`src/rtl/reset_sequencer.sv`:
```
// Releases per-domain resets one stage at a time: hold interval, release, then wait
// for that stage's acknowledge. Any lost or late acknowledge parks every domain in reset.
module reset_sequencer #(
  parameter int NUM_STAGES  = 4,
  parameter int HOLD_CYCLES = 16,
  parameter int ACK_TIMEOUT = 1024,
  localparam int KW = (NUM_STAGES > 1) ? $clog2(NUM_STAGES) : 1
) (
  input  logic                  clk_i,
  input  logic                  rst_i,
  input  logic                  req_rst_i,
  input  logic [NUM_STAGES-1:0] stage_ack_i,
  output logic [NUM_STAGES-1:0] stage_rst_o,
  output logic                  all_ready_o,
  output logic                  fault_o,
  output logic [KW-1:0]         fault_stage_o
);

  localparam int MAX_CNT = (HOLD_CYCLES > ACK_TIMEOUT) ? HOLD_CYCLES : ACK_TIMEOUT;
  localparam int CW      = $clog2(MAX_CNT) + 1;

  localparam logic [CW-1:0] HOLD_LAST = CW'(HOLD_CYCLES - 1);
  localparam logic [CW-1:0] ACK_LAST  = CW'(ACK_TIMEOUT - 1);
  localparam logic [KW-1:0] K_LAST    = KW'(NUM_STAGES - 1);

  typedef enum logic [1:0] {
    S_HOLD,
    S_WAIT_ACK,
    S_READY,
    S_FAULT
  } state_t;

  state_t                r_state;
  logic [KW-1:0]         r_k;
  logic [CW-1:0]         r_cnt;
  logic [NUM_STAGES-1:0] r_stage_rst;
  logic                  r_all_ready;
  logic                  r_fault;
  logic [KW-1:0]         r_fault_stage;

  logic [NUM_STAGES-1:0] w_sel;
  logic [NUM_STAGES-1:0] w_below;
  logic [NUM_STAGES-1:0] w_lost;
  logic [KW-1:0]         w_lost_idx;
  logic                  w_ack_k;

  // NOTE: every signal driven here gets a default first, so no path leaves it
  // unassigned and no latch is inferred.
  always_comb begin
    w_sel      = '0;
    w_below    = '0;
    w_lost     = '0;
    w_lost_idx = '0;
    for (int j = 0; j < NUM_STAGES; j++) begin
      w_sel[j]   = (r_k == KW'(j));
      w_below[j] = (KW'(j) < r_k);
    end
    // Earlier stages must keep their ack while later ones come up; in READY all must.
    case (r_state)
      S_HOLD, S_WAIT_ACK: w_lost = ~stage_ack_i & w_below;
      S_READY:            w_lost = ~stage_ack_i;
      default:            w_lost = '0;
    endcase
    for (int j = NUM_STAGES - 1; j >= 0; j--) begin
      if (w_lost[j]) w_lost_idx = KW'(j);
    end
    w_ack_k = |(stage_ack_i & w_sel);
  end

  // NOTE: sequential state uses non-blocking assignments only, so every register
  // samples the pre-edge values of the others.
  always_ff @(posedge clk_i) begin
    if (rst_i || req_rst_i) begin
      r_state       <= S_HOLD;
      r_k           <= '0;
      r_cnt         <= '0;
      r_stage_rst   <= '1;
      r_all_ready   <= 1'b0;
      r_fault       <= 1'b0;
      r_fault_stage <= '0;
    end else begin
      case (r_state)
        S_HOLD: begin
          if (|w_lost) begin
            r_state       <= S_FAULT;
            r_stage_rst   <= '1;
            r_all_ready   <= 1'b0;
            r_fault       <= 1'b1;
            r_fault_stage <= w_lost_idx;
          end else if (r_cnt == HOLD_LAST) begin
            r_stage_rst <= r_stage_rst & ~w_sel;
            r_cnt       <= '0;
            r_state     <= S_WAIT_ACK;
          end else begin
            r_cnt <= r_cnt + 1'b1;
          end
        end
        S_WAIT_ACK: begin
          if (|w_lost) begin
            r_state       <= S_FAULT;
            r_stage_rst   <= '1;
            r_all_ready   <= 1'b0;
            r_fault       <= 1'b1;
            r_fault_stage <= w_lost_idx;
          end else if (w_ack_k) begin
            if (r_k == K_LAST) begin
              r_state     <= S_READY;
              r_all_ready <= 1'b1;
            end else begin
              r_k     <= r_k + 1'b1;
              r_cnt   <= '0;
              r_state <= S_HOLD;
            end
          end else if (r_cnt == ACK_LAST) begin
            r_state       <= S_FAULT;
            r_stage_rst   <= '1;
            r_all_ready   <= 1'b0;
            r_fault       <= 1'b1;
            r_fault_stage <= r_k;
          end else begin
            r_cnt <= r_cnt + 1'b1;
          end
        end
        S_READY: begin
          if (|w_lost) begin
            r_state       <= S_FAULT;
            r_stage_rst   <= '1;
            r_all_ready   <= 1'b0;
            r_fault       <= 1'b1;
            r_fault_stage <= w_lost_idx;
          end
        end
        default: begin
          // FAULT is parked until a request or reset.
          r_state <= S_FAULT;
        end
      endcase
    end
  end

  assign stage_rst_o   = r_stage_rst;
  assign all_ready_o   = r_all_ready;
  assign fault_o       = r_fault;
  assign fault_stage_o = r_fault_stage;

endmodule

```
`config.mk`:
```
export PLATFORM = asap7
export DESIGN_NAME = reset_sequencer
export DESIGN_NICKNAME = d
export VERILOG_FILES = /design/src/rtl/reset_sequencer.sv
export SDC_FILE = /design/constraint.sdc
export NUM_CORES = 1
export LEC_CHECK = 0
export ABC_AREA = 1
export BUFFER_PORTS_ARGS = -buffer_cell BUFx2_ASAP7_75t_R
export CAP_MARGIN = 20
export CORE_MARGIN = 2
export CORE_UTILIZATION = 33
export CORNER = BC
export CTS_CLUSTER_DIAMETER = 8
export DETAILED_ROUTE_END_ITERATION = 8
export GPL_TIMING_DRIVEN = 0
export PLACE_DENSITY_LB_ADDON = 0.2
export SYNTH_ARGS = -nofsm -noshare
export SYNTH_HDL_FRONTEND = slang
export SYNTH_SLANG_ARGS = --single-unit
```
`constraint.sdc`:
```
# times in ps, capacitances in fF
create_clock -name clk_i -period 250 [get_ports clk_i]
set_input_delay 25 -clock clk_i [delete_from_list [all_inputs] [get_ports clk_i]]
set_output_delay 25 -clock clk_i [all_outputs]
set_load 2 [all_outputs]
```
==> results.sh, run 1 <==
export IMPL_yosysTopAreaCell="DFFHQNx1"
export IMPL_diodes=0
export IMPL_r2r_worst_path_cells=11
export IMPL_synth_flop_cell="DFFHQNx1"
export IMPL_synthTopCellsByCount="30 x INVx1, 26 x NOR2x1, 25 x AOI21x1, 25 x NAND2x1, 23 x DFFHQNx1"
export IMPL_io_buffers=14
export IMPL_cts_tree="done"
export IMPL_grt_pass1_wl_um=762
export IMPL_cts_buffers=3
export IMPL_fmax_ghz=4.18
export IMPL_outcome="finished, final reports clean"
export IMPL_final_max_slew_violation_count=0
export IMPL_cp_start_kind="flop"
export IMPL_drt_total_wl_um=461
export IMPL_synth_most_common_cell="INVx1"
export IMPL_fp_dieArea_sq_um=174
export IMPL_period_share_pct=95.7
export IMPL_place_hpwl_um=365
export IMPL_synthCells=227
export IMPL_synth_nets=234
export IMPL_synthesis_area_sq_um=28.0
export IMPL_grt_ovfl_total=0
export IMPL_ios=15
export IMPL_irDropWorstVdd_v=0.00196
export IMPL_power_density_nw_per_um2=7060
export IMPL_rrSetupSlack_ps=11
export IMPL_yosys_warnings=1
export IMPL_clk_pin_slew_ps=30
export IMPL_end_kind="flop"
export IMPL_synth_seq_area_share_pct=24.0
export IMPL_vias=1780
export IMPL_syn_to_final_growth_pct=12.6
export IMPL_antenna_left=0
export IMPL_drtIter0Drc=15
export IMPL_grt_pass1_vias=1689
export IMPL_core_area_sq_um=81.3
export IMPL_crit_required_ps=275
export IMPL_fin_tns_setup_ps=0
export IMPL_synth_seq_cells=23
export IMPL_place_area_sq_um=30.9
export IMPL_fin_util_pct=38.7
export IMPL_drv_cap=0
export IMPL_arrival_ps=265
export IMPL_p_leak_nw=21.7
export IMPL_min_path_type="input port to flop"
export IMPL_cp_endpoint="r_cnt[7]$_SDFFE_PP0P_"
export IMPL_ctsHoldBuffers=0
export IMPL_cp_startpoint="r_state[1]$_SDFFE_PP0P_"
export IMPL_postSynthAreaPerCell_sq_um=0.123
export IMPL_design_area_sq_um=31.5
export IMPL_grt_util_all_layers_pct=3.31
export IMPL_nets=256
export IMPL_die_h_um=13.2
export IMPL_setup_violations_final=0
export IMPL_cts_root_buffer="BUFx2"
export IMPL_drc=0
export IMPL_async_flop_share_pct=0
export IMPL_grt_max_degree=13
export IMPL_r2r_end="r_cnt[7]$_SDFFE_PP0P_"
export IMPL_start_util_pct=34.4
export IMPL_criticalPathCategory="flop to flop"
export IMPL_first_pass_iters=2
export IMPL_post_route_min_period_ps=239
export IMPL_synth_top_area_share_pct=24.0
export IMPL_fin_skew_ps=3.21
export IMPL_clk_path_buf_depth=2
export IMPL_die_x_um=13.2
export IMPL_synth_cell_types=29
export IMPL_cts_sinks=23
export IMPL_placementRows=33
export IMPL_post_drt_wl_per_cell_um=1.47
export IMPL_tightest_slew_ps=64.6
export IMPL_htree_levels=1
export IMPL_layout_drive_gt1_share_pct=29.8
export IMPL_avgViaCountPerCell=5.67
export IMPL_finalHoldViolCount=0
export IMPL_ys_top_cells_by_area="DFFHQNx1 24%, AOI21x1 10%, NAND3x1 8.6%"
export IMPL_cp_max_fo=10
export IMPL_worstSkewPairLatency_ps=37
export IMPL_gp_congestion=0.541
export IMPL_timing_slew_headroom_pct=79.8
export IMPL_reg2reg_from="r_state[1]$_SDFFE_PP0P_"
export IMPL_holdWs_ps=15.3
==> cells by family (layout without fill, tap and decap cells) <==
kind of cell    Yosys count  after routing  synth area share, %
simple gates            100            100                 40.6
compound gates           54             54                 21.6
buf+inv                  43             64                 9.80
flops                    23             23                 24.0
xor+xnor                  7              7                 4.01
==> where the power goes <==
group / total [mW] / internal (mW) / switching (mW) / leakage, nW
Clock: 0.0660 / 0.0215 / 0.0444 / 0.174
Sequential: 0.139 / 0.138 / 0.000646 / 3.67
Combinational: 0.0175 / 0.00701 / 0.0104 / 17.8
==> state kept, by name, indices dropped and copies added, names as in the netlist <==
name	count
r_state	2
r_cnt	11
stage_rst_o	4
fault_o	1
fault_stage_o	2
r_k	2
all_ready_o	1
==> routing by layer <==
metal / track usage, % / up-vias / routed length (um)
M1: - / 758 / -
M2: 7.67 / 968 / 208
M3: 6.22 / 42 / 213
M4: 1.07 / 12 / 23
M5: 1.12 / 0 / 15
M6: 0 / 0 / 0
M7: 0 / - / 0
==> layout make-up <==
type | instances | area (sq um)
Fill cell | 448 | 49.8
Multi-Input combinational cell | 161 | 18.5
Sequential cell | 23 | 6.72
Tap cell | 66 | 1.92
Inverter | 35 | 1.63
Timing Repair Buffer | 17 | 1.28
Buffer | 8 | 1.11
Clock buffer | 4 | 0.292
==> worst max-delay path, stage by stage, from the launching register on <==
cell and delay (ps):
DFFHQNx1 47, BUFx12f 20, NOR2x2 13, INVx3 10, NAND2x2 9, OAI21x1 12, NOR2x2 19, OAI21x1 24
OAI21x1 25, BUFx12f 22, NAND2x2 7, AOI21x1 8
==> cells in the final DEF, fill, tap and decap left out <==
cell type,n
INVx1,30
NOR2x1,26
AOI21x1,25
NAND2x1,25
DFFHQNx1,22
BUFx2,20
OAI21x1,17
NAND2x2,15
NAND3x1,15
AO21x1,7
NOR2x2,6
XOR2x2,6
BUFx3,5
AND3x1,4
OA21x2,4
INVx2,3
BUFx12f,2
INVx3,2
OR2x2,2
AND2x2,2
OR3x1,1
AND4x1,1
BUFx6f,1
AND2x4,1
BUFx5,1
OA211x2,1
XNOR2x2,1
NAND3x2,1
OR4x1,1
DFFHQNx2,1
==> per-stage QoR <==
stage	power [mW]	setup slack, ps	std cells
2_1_floorplan	0.158	23.9	227
3_3_place_gp	0.162	5.70	307
3_5_place_dp	0.162	6.53	307
4_1_cts	0.226	0.748	311
5_1_grt	0.231	-0.0111	314
6_report	0.222	10.7	314
==> repair_timing <==
item                       4_1_cts  5_1_grt
setup buffers                    0        3
hold endpoints to repair         0        0
gates resized for setup          0        1
setup endpoints to repair        0        9
==> worst min-delay path by stage <==
| stage | depth (start not counted) | start | endpoint | slack (ps) |
|---|---|---|---|---|
| after global placement | 1 | all_ready_o$_SDFFE_PP0P_ | all_ready_o$_SDFFE_PP0P_ | 36 |
| after detailed placement | 1 | all_ready_o$_SDFFE_PP0P_ | all_ready_o$_SDFFE_PP0P_ | 37 |
| after floorplan | 1 | all_ready_o$_SDFFE_PP0P_ | all_ready_o$_SDFFE_PP0P_ | 35 |
| after CTS | 4 | req_rst_i | all_ready_o$_SDFFE_PP0P_ | 15 |
| after global routing | 4 | req_rst_i | all_ready_o$_SDFFE_PP0P_ | 16 |
| final | 4 | req_rst_i | all_ready_o$_SDFFE_PP0P_ | 15 |
(Power assumes the default switching activity.)
==> run 2: changes to the inputs <==
Settings changed: CAP_MARGIN 20 to default, CORE_UTILIZATION 33 to 37.
==> run 2 against run 1 <==
Effect of this change:
- global-route usage up 0.35 points
- routed wire length grew 1.3%
- worst setup slack improved by 1.7 ps
- critical path depth shrank 1
- maximum frequency up 0.72%
- hold slack improved by 0.37 ps
- sequential power barely moved
- register-to-register slack better by 2 ps
- sequential cell count unchanged
==> results.sh, run 2 (synthesis results as in run 1) <==
export IMPL_pre_cts_slack_ps=6.96
export IMPL_drv_cap=0
export IMPL_cts_sinks=23
export IMPL_final_max_slew_violation_count=0
export IMPL_wl_m3_um=216
export IMPL_first_pass_iters=2
export IMPL_antenna_left=0
export IMPL_grt_pass1_vias=1700
export IMPL_crit_required_ps=276
export IMPL_fmax_ghz=4.21
export IMPL_power_density_nw_per_um2=7130
export IMPL_cts_tree="done"
export IMPL_wl_m2_um=207
export IMPL_layout_common_cells="30 x INVx1, 26 x NOR2x1, 25 x AOI21x1, 25 x NAND2x1, 22 x DFFHQNx1"
export IMPL_setup_violations_final=0
export IMPL_vias=1765
export IMPL_grt_pass1_wl_um=780
export IMPL_avgViaCountPerCell=5.71
export IMPL_layout_drive_gt1_share_pct=29.6
export IMPL_end_kind="flop"
export IMPL_timing_slew_headroom_pct=81.2
export IMPL_clk_path_buf_depth=2
export IMPL_gp_congestion=0.532
export IMPL_drtIter0Drc=42
export IMPL_design_area_sq_um=31.3
export IMPL_cp_start_kind="flop"
export IMPL_start_util_pct=38.7
export IMPL_min_path_type="input port to flop"
export IMPL_p_leak_nw=21.5
export IMPL_diodes=0
export IMPL_max_flop_register="r_cnt"
export IMPL_die_h_um=12.7
export IMPL_drc=0
export IMPL_cp_max_fo=10
export IMPL_rsz0062_at_grt="false"
export IMPL_layout_commonest_cell="INVx1"
export IMPL_post_drt_wl_per_cell_um=1.51
export IMPL_cts_root_buffer="BUFx2"
export IMPL_grt_util_all_layers_pct=3.66
export IMPL_place_hpwl_um=371
export IMPL_drt_total_wl_um=467
export IMPL_die_x_um=12.7
export IMPL_fin_skew_ps=2.94
export IMPL_grt_ovfl_total=0
export IMPL_worstSkewPairLatency_ps=37
export IMPL_route_m4_wl_um=35
export IMPL_tightest_slew_ps=60.1
export IMPL_cts_buffers=3
export IMPL_place_area_sq_um=30.8
export IMPL_grt_max_degree=13
export IMPL_period_share_pct=95.0
export IMPL_clk_pin_slew_ps=30
export IMPL_ios=15
export IMPL_stdcell_count=309
export IMPL_core_area_sq_um=72.3
export IMPL_ctsHoldBuffers=0
export IMPL_outcome="finished, final reports clean"
export IMPL_fin_ws_ps=12.4
export IMPL_fin_tns_setup_ps=0
export IMPL_arrival_ps=264
export IMPL_nets=255
export IMPL_placementRows=31
export IMPL_fp_dieArea_sq_um=161
export IMPL_post_route_min_period_ps=238
export IMPL_largest_register_ffs=11
export IMPL_io_buffers=14
export IMPL_criticalPathCategory="flop to flop"
export IMPL_syn_to_final_growth_pct=11.8
export IMPL_placed_cells=303
export IMPL_finalHoldViolCount=0
export IMPL_finalPower_uw=223
export IMPL_htree_levels=1
export IMPL_irDropWorstVdd_v=0.00185
-- run 2: cell count changes in the layout (fill, tap and decap cells not counted) --
cell   previous run  this run
BUFx3             5         4
-- run 2: layer usage --
metal  track usage (%)  up-vias  share of wire, %
M3                6.73       60                46
M1                   -      757                 -
M6                   0        0                 0
M2                8.72      940                44
M5               0.975        0               1.9
M7                   0        -                 0
M4                1.32        8               7.5
-- run 2: final cells by class --
type                            instances  area, sq um
Buffer                                  8         1.11
Clock buffer                            4        0.292
Fill cell                             393         41.0
Inverter                               35         1.63
Multi-Input combinational cell        161         18.5
Sequential cell                        23         6.72
Tap cell                               62         1.81
Timing Repair Buffer                   16         1.20
-- run 2: critical path: stages, from the launching register on --
cell,delay [ps]
DFFHQNx2,58
INVx2,14
NOR2x2,14
OAI21x1,20
NAND2x2,9
NOR2x2,17
OAI21x1,24
OAI21x1,26
BUFx12f,23
NAND2x2,7
AOI21x1,9
-- run 2: final timing paths --
check / startpoint / to / slack (ps) / cells past startpoint
hold reg to reg: all_ready_o$_SDFFE_PP0P_ / all_ready_o$_SDFFE_PP0P_ / 37 / 1
setup / recovery: r_state[0]$_SDFFE_PP0P_ / r_cnt[1]$_SDFFE_PP0P_ / 12 / 10
setup reg to reg: r_state[0]$_SDFFE_PP0P_ / r_cnt[1]$_SDFFE_PP0P_ / 12 / 10
hold / removal: req_rst_i / all_ready_o$_SDFFE_PP0P_ / 16 / 4
-- run 2: report_power, final --
group | internal, mW | leakage (nW) | switching (mW) | total, mW
clock network | 0.0215 | 0.174 | 0.0449 | 0.0665
registers | 0.138 | 3.67 | 0.000657 | 0.139
logic | 0.00701 | 17.7 | 0.0104 | 0.0175
-- run 2: through the flow --
| stage | hold slack (ps) | util (%) |
|---|---|---|
| after floorplan | 35.2 | - |
| after global placement | 36.2 | 42.6 |
| after detailed placement | 36.3 | 42.6 |
| after CTS | 15.3 | 43.0 |
| after global routing | 14.9 | 43.2 |
| final | 15.7 | 43.2 |
-- run 2: timing repair --
item | 4_1_cts | 5_1_grt
hold endpoints to repair | 0 | 0
resized for setup | 0 | 1
setup buffers | 0 | 2
endpoints found under the setup margin | 0 | 9
==> run 3: changes to the inputs <==
Clock period 250 ps to 290 ps, I/O delays scaled along.
==> run 3 against run 2 <==
Effect of this change:
- clock-buffer cell count is the same
- die area is the same
- register-to-register slack gained 30 ps
- sequential cell count is the same
- via count shrank 0.68%
==> results.sh, run 3 (synthesis results as in run 1) <==
export IMPL_grt_pass1_wl_um=780
export IMPL_p_int_uw=144
export IMPL_diodes=0
export IMPL_fin_skew_ps=3.00
export IMPL_largest_register_ffs=11
export IMPL_power_switching_uw=48.1
export IMPL_ctsHoldBuffers=0
export IMPL_first_pass_iters=2
export IMPL_drt_total_wl_um=465
export IMPL_outcome="finished, final reports clean"
export IMPL_nets=253
export IMPL_cp_common_cell="OAI21x1"
export IMPL_grt_pass1_vias=1700
export IMPL_ios=15
export IMPL_core_area_sq_um=72.3
export IMPL_path_cells="INVx2 > NOR2x2 > OAI21x1 > NAND2x2 > NOR2x2 > OAI21x1 > OAI21x1 > BUFx12f > NAND2x2 > AOI21x1"
export IMPL_cp_start_kind="flop"
export IMPL_layout_commonest_cell="INVx1"
export IMPL_min_path_type="input port to flop"
export IMPL_cts_tree="done"
export IMPL_crit_required_ps=316
export IMPL_drc=0
export IMPL_io_buffers=14
export IMPL_grt_max_degree=13
export IMPL_fin_tns_setup_ps=0
export IMPL_max_flop_register="r_cnt"
export IMPL_cts_sinks=23
export IMPL_switching_share_pct=25.1
export IMPL_holdPathStages=4
export IMPL_finalPower_uw=192
export IMPL_grt_ovfl_total=0
export IMPL_p_seq_share_pct=62.4
export IMPL_clk_pin_slew_ps=30
export IMPL_place_hpwl_um=371
export IMPL_post_drt_wl_per_cell_um=1.51
export IMPL_max_stage_delay_ps=60
export IMPL_setup_violations_final=0
export IMPL_die_h_um=12.7
export IMPL_syn_to_final_growth_pct=11.2
export IMPL_period_share_pct=85.3
export IMPL_finalHoldViolCount=0
export IMPL_avgViaCountPerCell=5.71
export IMPL_r2r_worst_path_cells=10
export IMPL_final_max_slew_violation_count=0
export IMPL_end_kind="flop"
export IMPL_post_route_min_period_ps=247
export IMPL_worstSkewPairLatency_ps=37
export IMPL_power_density_nw_per_um2=6180
export IMPL_placementRows=31
export IMPL_clkPwrFrac_pct=29.8
export IMPL_timing_slew_headroom_pct=81.2
export IMPL_criticalPathCategory="flop to flop"
export IMPL_drv_cap=0
export IMPL_irDropWorstVdd_v=0.00159
export IMPL_layout_drive_gt1_share_pct=28.6
export IMPL_crit_path_top_delay_cell="DFFHQNx1"
export IMPL_ctsResizeCount=0
export IMPL_fp_dieArea_sq_um=161
export IMPL_fmax_ghz=4.04
export IMPL_antenna_left=0
export IMPL_die_x_um=12.7
export IMPL_cts_root_buffer="BUFx2"
export IMPL_cts_setup_buffers=0
export IMPL_comb_power_share_pct=7.8
export IMPL_start_util_pct=38.7
export IMPL_tightest_slew_ps=60.2
export IMPL_cts_buffers=3
export IMPL_p_leak_nw=21.1
export IMPL_htree_levels=1
export IMPL_arrival_ps=274
export IMPL_vias=1753
export IMPL_layout_common_cells="30 x INVx1, 26 x NOR2x1, 25 x AOI21x1, 25 x NAND2x1, 23 x DFFHQNx1"
export IMPL_grt_util_all_layers_pct=3.66
export IMPL_drtIter0Drc=38
export IMPL_rsz0062_at_grt="false"
export IMPL_gp_congestion=0.532
export IMPL_cp_max_fo=10
export IMPL_clk_path_buf_depth=2
-- run 3: changes by cell type in the layout (fill, tap and decap cells not counted) --
cell	delta
DFFHQNx2	-1
DFFHQNx1	+1
BUFx3	-2
-- run 3: cell type report --
class / instances / area, sq um
multi-input combinational: 161 / 18.5
sequential: 23 / 6.71
buffer: 8 / 1.11
inverter: 35 / 1.63
tap: 62 / 1.81
fill: 392 / 41.2
timing repair buffer: 14 / 1.02
clock buffer: 4 / 0.292
-- run 3: critical path: cells and delay by family (launching register included) --
family / cells / cell delay (ps)
buf+inv: 2 / 40
simple gates: 4 / 48
flops: 1 / 60
compound gates: 4 / 81
-- run 3: worst paths after layout --
check | from | to | slack [ps]
setup / recovery | r_state[0]$_SDFFE_PP0P_ | r_cnt[1]$_SDFFE_PP0P_ | 43
hold / removal | req_rst_i | all_ready_o$_SDFFE_PP0P_ | 20
setup reg to reg | r_state[0]$_SDFFE_PP0P_ | r_cnt[1]$_SDFFE_PP0P_ | 43
hold reg to reg | all_ready_o$_SDFFE_PP0P_ | all_ready_o$_SDFFE_PP0P_ | 37
-- run 3: layer usage --
metal | up-vias | track usage [%] | routed length, um
M3 | 53 | 6.73 | 215
M6 | 0 | 0 | 0
M5 | 0 | 0.975 | 9
M4 | 8 | 1.32 | 32
M7 | - | 0 | 0
M1 | 753 | - | -
M2 | 939 | 8.72 | 208
-- run 3: per-stage QoR --
| step | area, sq um | std cells | hold slack, ps | util, % | worst slack [ps] |
|---|---|---|---|---|---|
| 6_report | 31.1 | 307 | 19.6 | 43.0 | 42.7 |
| 2_1_floorplan | 28.0 | 227 | 35.2 | - | 63.9 |
| 3_3_place_gp | 30.8 | 303 | 36.2 | 42.6 | 46.6 |
| 5_1_grt | 31.1 | 307 | 18.9 | 43.0 | 31.9 |
| 3_5_place_dp | 30.8 | 303 | 36.3 | 42.6 | 47.0 |
| 4_1_cts | 31.1 | 307 | 19.3 | 43.0 | 42.4 |
-- run 3: power groups by stage --
| stage | logic, mW | registers (mW) | clock network, mW |
|---|---|---|---|
| after detailed placement | 0.0153 | 0.125 | 0 |
| final | 0.0151 | 0.120 | 0.0571 |
| after floorplan | 0.0117 | 0.125 | 0 |
| after global placement | 0.0151 | 0.125 | 0 |
| after global routing | 0.0159 | 0.120 | 0.0627 |
| after CTS | 0.0153 | 0.120 | 0.0592 |
